File: config.mk
export PLATFORM = ihp-sg13g2
export DESIGN_NAME = mux5_rr_arbiter_flat
export DESIGN_NICKNAME = d
export VERILOG_FILES = /design/src/rtl/mux5_rr_arbiter_pkg.sv /design/src/rtl/mux5_rr_arbiter_if.sv /design/src/rtl/mux5_rr_arbiter_rr_pick5.sv /design/src/rtl/mux5_rr_arbiter.sv /design/src/flat_wrapper.sv
export SDC_FILE = /design/constraint.sdc
export NUM_CORES = 1
export LEC_CHECK = 0
export BUFFER_PORTS_ARGS = -buffer_cell sg13g2_buf_2
export CORE_MARGIN = 20
export CORE_UTILIZATION = 60
export DETAILED_ROUTE_END_ITERATION = 6
export GPL_ROUTABILITY_DRIVEN = 0
export GPL_TIMING_DRIVEN = 0
export PLACE_DENSITY_LB_ADDON = 0.15
export SYNTH_ARGS = -nofsm -noshare
export SYNTH_HDL_FRONTEND = slang
export SYNTH_HIERARCHICAL = 1
export SYNTH_SLANG_ARGS = --single-unit
File: constraint.sdc
create_clock -name clk -period 3.05 [get_ports clk]
set_input_delay 0.61 -clock clk [delete_from_list [all_inputs] [get_ports clk]]
set_output_delay 0.61 -clock clk [all_outputs]
set_load 0.01 [all_outputs]
File: src/rtl/mux5_rr_arbiter_pkg.sv
// Shared constants, FSM state type and helpers for the 5-way round-robin
// arbiter that drives the 5:1 mux select.
package mux5_pkg;

    localparam int N_REQ = 5;
    localparam int SEL_W = 3;

    localparam logic [SEL_W-1:0] SEL_IDLE_DEFAULT = 3'd0;

    typedef enum logic {
        IDLE = 1'b0,
        OWN  = 1'b1
    } state_t;

    function automatic logic [N_REQ-1:0] onehot(input logic [SEL_W-1:0] idx);
        logic [N_REQ-1:0] v;
        v = '0;
        v[idx] = 1'b1;
        return v;
    endfunction

endpackage

File: src/rtl/mux5_rr_arbiter_if.sv
// Requester/arbiter bundle: request vector in, grant/select/status out.
interface mux5_rr_arbiter_if;
    import mux5_pkg::*;

    logic [N_REQ-1:0] req;
    logic [N_REQ-1:0] grant;
    logic [SEL_W-1:0] sel;
    logic             busy;
    logic             owner_timeout;

    modport master (
        output req,
        input  grant,
        input  sel,
        input  busy,
        input  owner_timeout
    );

    modport slave (
        input  req,
        output grant,
        output sel,
        output busy,
        output owner_timeout
    );

endinterface

File: src/rtl/mux5_rr_arbiter_rr_pick5.sv
// Combinational round-robin picker: first candidate after 'last', wrapping
// 4->0, ignoring requesters masked by 'exclude'.
module rr_pick5
    import mux5_pkg::*;
(
    input  logic [N_REQ-1:0] req,
    input  logic [SEL_W-1:0] last,
    input  logic [N_REQ-1:0] exclude,
    output logic [SEL_W-1:0] pick,
    output logic             found
);

    logic [N_REQ-1:0] cand;
    int               idx;

    always_comb begin
        cand  = req & ~exclude;
        pick  = SEL_IDLE_DEFAULT;
        found = 1'b0;
        idx   = 0;
        // Scan last+1 .. last+5 so 'last' itself is visited only as the final choice.
        for (int k = 1; k <= N_REQ; k++) begin
            idx = (int'(last) + k) % N_REQ;
            if (!found && cand[idx]) begin
                found = 1'b1;
                pick  = SEL_W'(idx);
            end
        end
    end

endmodule

File: src/rtl/mux5_rr_arbiter.sv
// Round-robin arbiter with bounded tenure; owns the registered mux select.
//   state | meaning
//   IDLE  | no grant outstanding, sel keeps its last value
//   OWN   | one requester holds the grant, hold_cnt counts its tenure
module mux5_rr_arbiter
    import mux5_pkg::*;
#(
    parameter int HOLD_MAX = 16,
    parameter int CNT_W    = 8
) (
    input  logic              clk,
    input  logic              rst_n,
    mux5_rr_arbiter_if.slave  bus
);

    state_t           state_q, state_n;
    logic [N_REQ-1:0] grant_q, grant_n;
    logic [SEL_W-1:0] sel_q, sel_n;
    logic             busy_q, busy_n;
    logic             to_q, to_n;
    logic [SEL_W-1:0] last_q, last_n;
    logic [CNT_W-1:0] cnt_q, cnt_n;

    logic [N_REQ-1:0] exclude;
    logic [SEL_W-1:0] pick;
    logic             found;
    logic             expire;

    // While owning, the current owner is masked so found means "someone else waits".
    assign exclude = (state_q == OWN) ? onehot(last_q) : '0;
    assign expire  = (cnt_q == CNT_W'(HOLD_MAX - 1));

    rr_pick5 u_pick (
        .req     (bus.req),
        .last    (last_q),
        .exclude (exclude),
        .pick    (pick),
        .found   (found)
    );

    always_ff @(posedge clk or negedge rst_n) begin
        if (!rst_n) begin
            state_q <= IDLE;
            grant_q <= '0;
            sel_q   <= SEL_IDLE_DEFAULT;
            busy_q  <= 1'b0;
            to_q    <= 1'b0;
            last_q  <= SEL_W'(N_REQ - 1);
            cnt_q   <= '0;
        end else begin
            state_q <= state_n;
            grant_q <= grant_n;
            sel_q   <= sel_n;
            busy_q  <= busy_n;
            to_q    <= to_n;
            last_q  <= last_n;
            cnt_q   <= cnt_n;
        end
    end

    always_comb begin
        state_n = state_q;
        grant_n = grant_q;
        sel_n   = sel_q;
        busy_n  = busy_q;
        to_n    = 1'b0;
        last_n  = last_q;
        cnt_n   = cnt_q;

        unique case (state_q)
            IDLE: begin
                if (found) begin
                    state_n = OWN;
                    grant_n = onehot(pick);
                    sel_n   = pick;
                    busy_n  = 1'b1;
                    last_n  = pick;
                    cnt_n   = '0;
                end
            end
            OWN: begin
                if (!bus.req[last_q]) begin
                    // Release takes precedence over expiry, so no timeout pulse here.
                    if (found) begin
                        grant_n = onehot(pick);
                        sel_n   = pick;
                        last_n  = pick;
                    end else begin
                        state_n = IDLE;
                        grant_n = '0;
                        busy_n  = 1'b0;
                    end
                    cnt_n = '0;
                end else if (expire && found) begin
                    grant_n = onehot(pick);
                    sel_n   = pick;
                    last_n  = pick;
                    to_n    = 1'b1;
                    cnt_n   = '0;
                end else if (expire) begin
                    cnt_n = '0;
                end else begin
                    cnt_n = cnt_q + 1'b1;
                end
            end
            default: begin
                state_n = IDLE;
                grant_n = '0;
                busy_n  = 1'b0;
            end
        endcase
    end

    assign bus.grant         = grant_q;
    assign bus.sel           = sel_q;
    assign bus.busy          = busy_q;
    assign bus.owner_timeout = to_q;

endmodule

File: src/flat_wrapper.sv
// flat-port wrapper written by rule: the top's interface ports become plain ports
module mux5_rr_arbiter_flat import mux5_pkg::*;
#(
    parameter int HOLD_MAX = 16,
    parameter int CNT_W    = 8
)
  (clk, rst_n, bus_req, bus_grant, bus_sel, bus_busy, bus_owner_timeout);
  mux5_rr_arbiter_if bus_i ();
  input  logic clk;
  input  logic rst_n;
  input wire logic [$bits(bus_i.req)-1:0] bus_req;
  output wire logic [$bits(bus_i.grant)-1:0] bus_grant;
  output wire logic [$bits(bus_i.sel)-1:0] bus_sel;
  output wire logic [$bits(bus_i.busy)-1:0] bus_busy;
  output wire logic [$bits(bus_i.owner_timeout)-1:0] bus_owner_timeout;
  assign bus_i.req = bus_req;
  assign bus_grant = bus_i.grant;
  assign bus_sel = bus_i.sel;
  assign bus_busy = bus_i.busy;
  assign bus_owner_timeout = bus_i.owner_timeout;
  mux5_rr_arbiter #(.HOLD_MAX(HOLD_MAX), .CNT_W(CNT_W)) u_core (.clk(clk), .rst_n(rst_n), .bus(bus_i));
endmodule
==> results of run 1 <==
==> metrics by stage <==
step / utilization / hold slack, ns / power, mW
after detailed placement: 0.704 / 0.293 / 1.69
after global placement: 0.680 / 0.290 / 1.63
after CTS: 0.718 / 0.303 / 1.80
after floorplan: - / 0.275 / 1.42
after global routing: 0.721 / 0.323 / 1.95
final: 0.721 / 0.302 / 1.82
==> routing by layer <==
metal | up-vias | global-route usage | wire, um
Metal1 | 913 | - | -
Metal2 | 765 | 0.150 | 2640
Metal3 | 70 | 0.127 | 3040
Metal4 | 2 | 0 | 345
Metal5 | - | 0 | 29
==> area by class of cell <==
cell class	count	share of cell area
Multi-Input combinational cell	188	0.558
Inverter	12	0.0187
Clock buffer	5	0.0203
Timing Repair Buffer	34	0.0775
Sequential cell	20	0.274
Buffer	13	0.0522
==> flip-flops by register name, indices dropped and copies added (netlist names) <==
signal	count
u_core/cnt_q	8
u_core/bus.grant	5
u_core/bus.sel	2
u_core/last_q	2
u_core/bus.busy	1
u_core/bus.owner_timeout	1
u_core/state_q	1
==> worst min-delay path: stages, from the launching register on <==
cell and delay [ns]:
dfrbpq_1 0.18, o21ai_1 0.04, a21oi_1 0.05
==> path summary, 6_finish.rpt <==
path                                                   start                               to  slack (ns)  cells past startpoint
max in group asynchronous                              rst_n  u_core/bus.grant[1]$_DFFE_PN0P_        2.16                      2
worst max-delay path            u_core/last_q[2]$_DFFE_PN1P_  u_core/bus.grant[0]$_DFFE_PN0P_        0.35                     19
worst min-delay path             u_core/cnt_q[4]$_DFFE_PN0P_      u_core/cnt_q[4]$_DFFE_PN0P_        0.30                      2
worst min register to register   u_core/cnt_q[4]$_DFFE_PN0P_      u_core/cnt_q[4]$_DFFE_PN0P_        0.30                      2
worst max register to register  u_core/last_q[2]$_DFFE_PN1P_  u_core/bus.grant[0]$_DFFE_PN0P_        0.35                     19
min in group asynchronous                              rst_n     u_core/last_q[0]$_DFFE_PN0P_        0.76                      2
==> power by group through the flow <==
stage | Clock (mW) | Sequential (mW) | Combinational (mW)
6_report | 0.110 | 0.500 | 1.21
5_1_grt | 0.122 | 0.505 | 1.32
4_1_cts | 0.112 | 0.501 | 1.19
3_5_place_dp | 0 | 0.504 | 1.19
3_3_place_gp | 0 | 0.530 | 1.10
2_1_floorplan | 0 | 0.521 | 0.901
==> logic make-up (layout without fill, tap and decap cells) <==
logic type	Yosys count	count (layout)	share of synthesized area
and+or+nand+nor	112	112	0.319
AOI/OAI and AO/OA	49	49	0.151
buffers and inverters	25	64	0.0786
DFF	20	20	0.303
muxes	18	18	0.108
xor gates and xnor gates	9	9	0.0404
==> cell usage in the layout, fill, tap and decap left out, types with 2 or more instances in the layout <==
cell,instances
a21o_1,4
a21oi_1,11
a22oi_1,10
and2_1,5
and3_1,2
buf_1,23
buf_2,20
buf_4,5
buf_8,3
dfrbpq_1,20
inv_1,11
mux2_1,16
nand2_1,16
nand2b_1,9
nand3_1,10
nand3b_1,3
nand4_1,5
nor2_1,31
nor2b_1,5
nor2b_2,2
nor3_1,7
nor4_1,5
nor4_2,2
o21ai_1,22
or2_1,2
or3_1,3
xnor2_1,5
xor2_1,4
==> results.toml, run 1 <==
[power]
vdd.ir_drop.worst_v = 0.00440
p_seq_frac = 0.274
p_switching_uw = 730
p_per_area_nw_per_um2 = 509
pwr-share-clk = 0.060
p_int_mw = 1.09
leakage_nw = 102
pwr-share-comb = 0.665
swShare = 0.400

[clock_tree]
clk_pin_slew_ns = 0.04
cts_tree = "built"
postCtsSetupRepairBufs = 0
cts_root_buffer = "buf_4"
holdBufCountCts = 0
insertion_delay_ns = 0.18
clock_sinks = 20
htree_levels = 2
clk_path_buf_depth = 2
post_cts_resized = 0
cts-buffers-inserted = 5

[sta]
finalCritPeriodShare = 0.884
rsz0062_at_grt = "false"
maxSlewHeadroom = 0.873
fmax_mhz = 371
fin_tns_setup_ns = 0
final.setup.worst_slack_ns = 0.355
drv_slew = 0
tightest_slew_ns = 0.319
min_period_ns = 2.70
drv_fanout = 0
finClkSkew_ns = 0.00220
setup_viol = 0
final_hold_viol_count = 0

[floorplanning]
chipWidth_um = 113
die_h_um = 113
initial_core_util = 0.651
core_um2 = 4960
tap_cells = 0
dieArea_um2 = 12900
ios = 17
rows = 18

[placement]
io_buffers = 16
post-dp-hpwl_um = 5010
dpl_worst_slack_ns = 0.241
dp_cells = 265
dpl-instance-area_um2 = 3490

[critical_path]
cp.arrival_ns = 2.76
cp.buffers_inverters = 9
cp_top_family = "buffers and inverters"
cp_max_fo = 8
slowest_stage = "dfrbpq_1"
max_stage_delay_ns = 0.26
crit_chain = "inv_1, buf_16, buf_1, buf_8, buf_1, nor2_1, a22oi_1, o21ai_1, nor2_1, nor4_2, nand4_1, buf_2, inv_1, nor2_1, a21o_1, buf_8, a21o_1, buf_8, mux2_1"
cp.required_ns = 3.11
critPathLaunchType = "flip-flop"
path_class = "flip-flop to flip-flop"
crit_path_end_kind = "flip-flop"

[cells_and_area]
fill_cells = 264
instances_no_fill = 272
num-nets-final = 281
layout-drive-gt1-share = 0.147
design_area_um2 = 3580
ff_latch_area_um2 = 980
area_delta_synth_final_pct = 10.8
antenna_cells = 0
multi_input_area_um2 = 2000

[drt]
wl_per_cell_um = 22.3
drt-total-wl_um = 6060
postRouteAntennaNets = 0
first_pass_iters = 4
drt_iter0_drc = 104
drc = 0
via_per_inst = 6.43
routed-via-count = 1750

[logic_synthesis]
synth_seq_cells = 20
syn_nets = 240
netlist_area_um2 = 3230
avgSynthCellArea_um2 = 13.9
ys.flop_type = "dfrbpq_1"
syn_inst = 233
synth_largest_area_cell = "dfrbpq_1"
synth_top_area_share = 0.303
yosysWarnings = 5
synth_common_cells = "nor2_1, o21ai_1, dfrbpq_1"
ys_types = 38
yosys-top-cells-area = "dfrbpq_1, mux2_1, nor2_1"
yosysSeqAreaShare = 0.303
synth_most_common_cell = "nor2_1"

[status]
status = "finished clean"

[global_route]
antenna_found_initial = 0
grt_pass1_wl_um = 10000
grt_usage = 0.0687
overflow = 0
grt_pass1_vias = 1778
grt_start_max_net_pins = 9

[hold_path]
hp-class = "flip-flop to flip-flop"

[job]
cap_viol_max_count = 0
(Power assumes the default switching activity.)
==> run 2: changes to the inputs <==
--- a/config.mk
+++ b/config.mk
@@ -14,5 +14,4 @@
 export PLACE_DENSITY_LB_ADDON = 0.15
 export SYNTH_ARGS = -nofsm -noshare
 export SYNTH_HDL_FRONTEND = slang
-export SYNTH_HIERARCHICAL = 1
 export SYNTH_SLANG_ARGS = --single-unit
==> run 2 against run 1 <==
Register-to-register slack better by 0.16 ns. Cell count decreased by 5.5%. Global-route usage up 0.48 points. Sequential share of layout area is 3.5 points higher. First-iteration DRC count grew 60%. Utilization fell by 0.82 points. Critical path type unchanged. Highest routed layer is now Metal4.
==> results.toml, run 2 <==
[sta]
drv_fanout = 0
setup_viol = 0
holdWs_ns = 0.294
drv_slew = 0
tightest_slew_ns = 0.336
final_hold_viol_count = 0
fin_tns_setup_ns = 0
fmax_mhz = 394
maxSlewHeadroom = 0.866
rsz0062_at_grt = "false"
finalCritPeriodShare = 0.832
finClkSkew_ns = 0.00220
final.setup.worst_slack_ns = 0.513
min_period_ns = 2.54

[floorplanning]
die_h_um = 113
dieArea_um2 = 12700
initial_core_util = 0.646
rows = 18
tap_cells = 0
chipWidth_um = 113
core_um2 = 4900
ios = 17

[power]
p_int_uw = 966
p_seq_frac = 0.349
p_switching_uw = 609
design_power_total_mw = 1.58
pwr-share-comb = 0.573
pwr-share-clk = 0.078
swShare = 0.387
vdd.ir_drop.worst_v = 0.00418
leakage_nw = 111
p_per_area_nw_per_um2 = 451

[critical_path]
crit_chain = "buf_16, buf_1, buf_8, buf_1, nand2b_1, a22oi_1, a21o_2, a221oi_1, nand3_1, nor2_2, buf_8, buf_1, o21ai_1, o21ai_1"
r2r_start = "u_core.last_q[0]$_DFFE_PN0P_"
crit_path_end_kind = "flip-flop"
reg2regPathDepth = 14
cp_max_fo = 8
cp.arrival_ns = 2.58
cp.required_ns = 3.10
critPathLaunch = "u_core.last_q[0]$_DFFE_PN0P_"
path_class = "flip-flop to flip-flop"
r2r_slack_ns = 0.51
critPathLaunchType = "flip-flop"
cp_top_family = "buffers and inverters"
cp_common_cell = "buf_1"
cp.buffers_inverters = 6
slowest_stage = "a221oi_1"
max_stage_delay_ns = 0.30
r2r-end = "u_core.cnt_q[2]$_DFFE_PN0P_"

[clock_tree]
cts-buffers-inserted = 5
cts_tree = "built"
postCtsSetupRepairBufs = 0
cts_root_buffer = "buf_4"
holdBufCountCts = 0
htree_levels = 2
insertion_delay_ns = 0.19
clock_sinks = 22
post_cts_resized = 0
clk_path_buf_depth = 2
clk_pin_slew_ns = 0.04

[cells_and_area]
final_cell_mix = "o21ai_1, dfrbpq_1, nand2_1, buf_2, buf_1"
final_common_cell = "o21ai_1"
fin_util = 0.713
num-nets-final = 264
instances_no_fill = 257
area_delta_synth_final_pct = 10.4
layout-drive-gt1-share = 0.160
largest_register = "u_core.cnt_q"
design_area_um2 = 3490
largest_register_ffs = 8
antenna_cells = 0

[placement]
dpl_worst_slack_ns = 0.504
dpl-instance-area_um2 = 3410
post-dp-hpwl_um = 5210
io_buffers = 16
dp_cells = 250

[hold_path]
hold_path.startpoint = "u_core.cnt_q[3]$_DFFE_PN0P_"
hp-class = "flip-flop to flip-flop"
hold_depth = 1
holdPathEnd = "u_core.cnt_q[3]$_DFFE_PN0P_"

[global_route]
overflow = 0
grt_pass1_vias = 1799
grt_usage = 0.0735
grt_start_max_net_pins = 9
antenna_found_initial = 0
grt_pass1_wl_um = 10700

[logic_synthesis]
yosysWarnings = 1
ys_types = 37
synth_common_cells = "o21ai_1, dfrbpq_1, nand2_1"
synth_most_common_cell = "o21ai_1"
syn_inst = 220
yosysSeqAreaShare = 0.341
synth_top_area_share = 0.341
netlist_area_um2 = 3160
ys.flop_type = "dfrbpq_1"
yosys-top-cells-area = "dfrbpq_1, o21ai_1, a21o_1"
synth_seq_cells = 22
syn_nets = 227
synth_largest_area_cell = "dfrbpq_1"
avgSynthCellArea_um2 = 14.4

[drt]
drt-total-wl_um = 6500
wl_metal3_um = 2860
postRouteAntennaNets = 0
route.metal4.wl_um = 615
via_per_inst = 7.21
wl_per_cell_um = 25.3
drc = 0
first_pass_iters = 4
drt_iter0_drc = 166
routed-via-count = 1852
wl_metal2_um = 3020

[job]
cap_viol_max_count = 0

[status]
status = "finished clean"
## run 2: how the worst max path moves through the flow
stage | end | slack (ns) | depth (start not counted)
after floorplan | u_core.bus.grant[3]$_DFFE_PN0P_ | 1.16 | 9
after detailed placement | u_core.cnt_q[2]$_DFFE_PN0P_ | 0.50 | 11
final | u_core.cnt_q[2]$_DFFE_PN0P_ | 0.51 | 14
after global placement | u_core.bus.grant[3]$_DFFE_PN0P_ | 0.80 | 10
after CTS | u_core.cnt_q[2]$_DFFE_PN0P_ | 0.58 | 14
after global routing | u_core.cnt_q[2]$_DFFE_PN0P_ | 0.38 | 14
## run 2: kinds of logic (layout without fill, tap and decap cells)
group           after synthesis  after routing  share of synthesized area
simple gates                 91             91                      0.256
compound gates               77             77                      0.252
flops                        22             22                      0.341
xor+xnor                      1              1                    0.00459
mux                          10             10                     0.0665
buf+inv                      19             56                     0.0803
## run 2: layout make-up
type / count / area (um2)
Multi-Input combinational cell: 179 / 1830
Buffer: 11 / 209
Clock inverter: 2 / 10.9
Clock buffer: 5 / 72.6
Sequential cell: 22 / 1080
Fill cell: 239 / 1400
Inverter: 8 / 45.4
Timing Repair Buffer: 30 / 247
## run 2: layer usage
metal   GRT usage  part of all wire  vias to the layer above
Metal1          -                 -                      888
Metal2      0.190              0.47                      825
Metal3      0.110              0.44                      139
Metal4    0.00619             0.095                        0
Metal5          0                 0                        -
## run 2: power groups by stage
stage / logic [mW] / clock network (mW) / registers, mW
6_report: 0.903 / 0.123 / 0.550
3_3_place_gp: 0.820 / 0 / 0.552
4_1_cts: 0.885 / 0.128 / 0.550
2_1_floorplan: 0.652 / 0 / 0.554
3_5_place_dp: 0.879 / 0 / 0.555
5_1_grt: 0.980 / 0.138 / 0.555
==> run 3: changes to the inputs <==
--- a/config.mk
+++ b/config.mk
@@ -5,9 +5,10 @@
 export SDC_FILE = /design/constraint.sdc
 export NUM_CORES = 1
 export LEC_CHECK = 0
+export ABC_AREA = 1
 export BUFFER_PORTS_ARGS = -buffer_cell sg13g2_buf_2
 export CORE_MARGIN = 20
-export CORE_UTILIZATION = 60
+export CORE_UTILIZATION = 54
 export DETAILED_ROUTE_END_ITERATION = 6
 export GPL_ROUTABILITY_DRIVEN = 0
 export GPL_TIMING_DRIVEN = 0
==> constraint.sdc (replaced) <==
create_clock -name clk -period 2.2 [get_ports clk]
set_input_delay 0.44 -clock clk [delete_from_list [all_inputs] [get_ports clk]]
set_output_delay 0.44 -clock clk [all_outputs]
set_load 0.01 [all_outputs]
==> run 3 against run 2 <==
Sequential cell count unchanged. Power increased by 47%. Synthesized area decreased by 2.8%. Cell count increased by 15%. Utilization decreased by 8.2 points. Routed wire length decreased by 17%. Setup slack got worse by 0.34 ns. Clock-buffer cell count unchanged. Non-clock buffer count decreased by 13. Combinational power increased by 51%. Critical path type unchanged. Largest power group unchanged. Highest routed layer unchanged.
==> results.toml, run 3 <==
[power]
leakage_nw = 137
p_int_mw = 1.32
p_per_area_nw_per_um2 = 683
p_switching_mw = 1.00
pwr-share-clk = 0.074
p_seq_frac = 0.340
design_power_total_mw = 2.32
swShare = 0.432
vdd.ir_drop.worst_v = 0.0103
pwr-share-comb = 0.586

[global_route]
antenna_found_initial = 0
grt_usage = 0.0562
overflow = 0
grt_pass1_vias = 1703
grt_start_max_net_pins = 9
grt_pass1_wl_um = 8890

[critical_path]
critPathLaunchType = "flip-flop"
cp_max_fo = 8
r2r_start = "u_core.last_q[0]$_DFFE_PN0P_"
cp.arrival_ns = 2.10
path_class = "flip-flop to flip-flop"
crit_end = "u_core.last_q[0]$_DFFE_PN0P_"
critPathLaunch = "u_core.last_q[0]$_DFFE_PN0P_"
reg2regPathDepth = 18
crit_path_end_kind = "flip-flop"
r2r-end = "u_core.last_q[0]$_DFFE_PN0P_"
cp.required_ns = 2.28
r2r_slack_ns = 0.17

[sta]
tightest_slew_ns = 0.285
final_hold_viol_count = 0
setup_viol = 0
final.setup.worst_slack_ns = 0.173
maxSlewHeadroom = 0.886
fin_tns_setup_ns = 0
finalCritPeriodShare = 0.921
drv_fanout = 0
fmax_mhz = 493
finClkSkew_ns = 0.00199
drv_slew = 0
min_period_ns = 2.03

[cells_and_area]
layout-drive-gt1-share = 0.193
antenna_cells = 0
largest_register = "u_core.cnt_q"
multi_input_area_um2 = 1670
final_cell_mix = "nand2_1, inv_1, nor2_1, nand3_1, dfrbpq_1"
fin_util = 0.631
final_common_cell = "nand2_1"
num-nets-final = 303
fill_cells = 315
ff_latch_area_um2 = 1080
area_delta_synth_final_pct = 10.3
largest_register_ffs = 8

[logic_synthesis]
yosysSeqAreaShare = 0.350
syn_nets = 270
synth_seq_cells = 22
yosysWarnings = 1
ys.flop_type = "dfrbpq_1"
synth_top_area_share = 0.350
avgSynthCellArea_um2 = 11.7
synth_common_cells = "nand2_1, inv_1, nor2_1"
yosys-top-cells-area = "dfrbpq_1, nand2_1, nor2_1"
synth_most_common_cell = "nand2_1"
ys_types = 22
netlist_area_um2 = 3080
syn_inst = 263
synth_largest_area_cell = "dfrbpq_1"

[floorplanning]
chipWidth_um = 115
rows = 19
ios = 17
dieArea_um2 = 13300
initial_core_util = 0.572
core_um2 = 5380
die_h_um = 115
tap_cells = 0

[drt]
wl_per_cell_um = 18.3
routed-via-count = 1688
via_per_inst = 5.70
postRouteAntennaNets = 0
drt_iter0_drc = 70
drc = 0
first_pass_iters = 4
drt-total-wl_um = 5420

[job]
cap_viol_max_count = 0

[placement]
dpl_worst_slack_ns = 0.00369
post-dp-hpwl_um = 4400
io_buffers = 16

[status]
status = "finished clean"

[clock_tree]
clock_sinks = 22
cts_tree = "built"
cts_root_buffer = "buf_4"
insertion_delay_ns = 0.19
holdBufCountCts = 0
clk_path_buf_depth = 2
clk_pin_slew_ns = 0.04
htree_levels = 2
cts-buffers-inserted = 5

[hold_path]
hp-class = "flip-flop to flip-flop"
==> run 3: cell types whose count changed in the layout (fill, tap and decap cells not counted), moves of 11 or more <==
cell	delta
nand2_1	+41
inv_1	+31
o21ai_1	-20
nor2_1	+17
nand3_1	+14
nand2_2	+11
==> run 3: worst min-delay path by stage <==
| stage | end | depth (start not counted) | slack [ns] | startpoint |
|---|---|---|---|---|
| after floorplan | u_core.cnt_q[3]$_DFFE_PN0P_ | 2 | 0.26 | u_core.cnt_q[3]$_DFFE_PN0P_ |
| after global placement | u_core.cnt_q[3]$_DFFE_PN0P_ | 2 | 0.27 | u_core.cnt_q[3]$_DFFE_PN0P_ |
| after detailed placement | u_core.cnt_q[3]$_DFFE_PN0P_ | 2 | 0.28 | u_core.cnt_q[3]$_DFFE_PN0P_ |
| after CTS | u_core.cnt_q[3]$_DFFE_PN0P_ | 2 | 0.29 | u_core.cnt_q[3]$_DFFE_PN0P_ |
| after global routing | u_core.bus.busy$_DFFE_PN0P_ | 2 | 0.31 | u_core.bus.busy$_DFFE_PN0P_ |
| final | u_core.cnt_q[3]$_DFFE_PN0P_ | 2 | 0.29 | u_core.cnt_q[3]$_DFFE_PN0P_ |
==> run 3: timing repair <==
action | 4_1_cts | 5_1_grt
setup buffers | 1 | 3
endpoints found under the hold margin | 0 | 0
pin swaps | 0 | 2
setup endpoints to repair | 4 | 19
resized for setup | 0 | 3
==> run 3: kinds of logic after synthesis <==
family	share of synthesized area
simple gates	0.412
buf+inv	0.110
compound gates	0.119
flops	0.350
xor+xnor	0.00943
==> run 3: power by group through the flow <==
stage               Clock (mW)  Sequential [mW]  Combinational, mW
global placement             0            0.794               1.30
floorplan                    0            0.800              0.996
finish                   0.171            0.787               1.36
global route             0.189            0.795               1.54
CTS                      0.174            0.789               1.32
detailed placement           0            0.796               1.31
==> run 3: cell type report <==
| cell class | instances | share of cell area |
|---|---|---|
| Multi-Input combinational cell | 192 | 0.491 |
| Timing Repair Buffer | 26 | 0.0668 |
| Clock inverter | 2 | 0.00321 |
| Buffer | 2 | 0.0176 |
| Clock buffer | 5 | 0.0214 |
| Sequential cell | 22 | 0.318 |
| Inverter | 47 | 0.0824 |
==> run 3: worst max-delay path: stages, from the launching register on <==
cell	delay [ns]
dfrbpq_1	0.21
buf_16	0.09
buf_2	0.11
nor2_2	0.13
nor2_2	0.11
nor2b_2	0.14
inv_2	0.06
nand2_2	0.04
nand3_1	0.08
nand3_1	0.07
nand2_2	0.07
nor2_2	0.12
nand4_1	0.16
buf_4	0.12
nand2_1	0.05
nand2_2	0.11
inv_1	0.06
nor2_1	0.07
a21o_1	0.12
==> run 3: stage by stage <==
| stage | cell area, um2 | std cells | hold slack [ns] |
|---|---|---|---|
| after floorplan | 3080 | 263 | 0.262 |
| after global placement | 3220 | 279 | 0.273 |
| after detailed placement | 3270 | 285 | 0.280 |
| after CTS | 3360 | 293 | 0.294 |
| after global routing | 3390 | 296 | 0.315 |
| final | 3390 | 296 | 0.292 |
==> run 3: metal layers <==
metal	routed length [um]	GRT usage	vias to the layer above
Metal5	0	0	-
Metal4	134	0	0
Metal3	2580	0.0987	35
Metal2	2700	0.130	738
Metal1	-	-	915
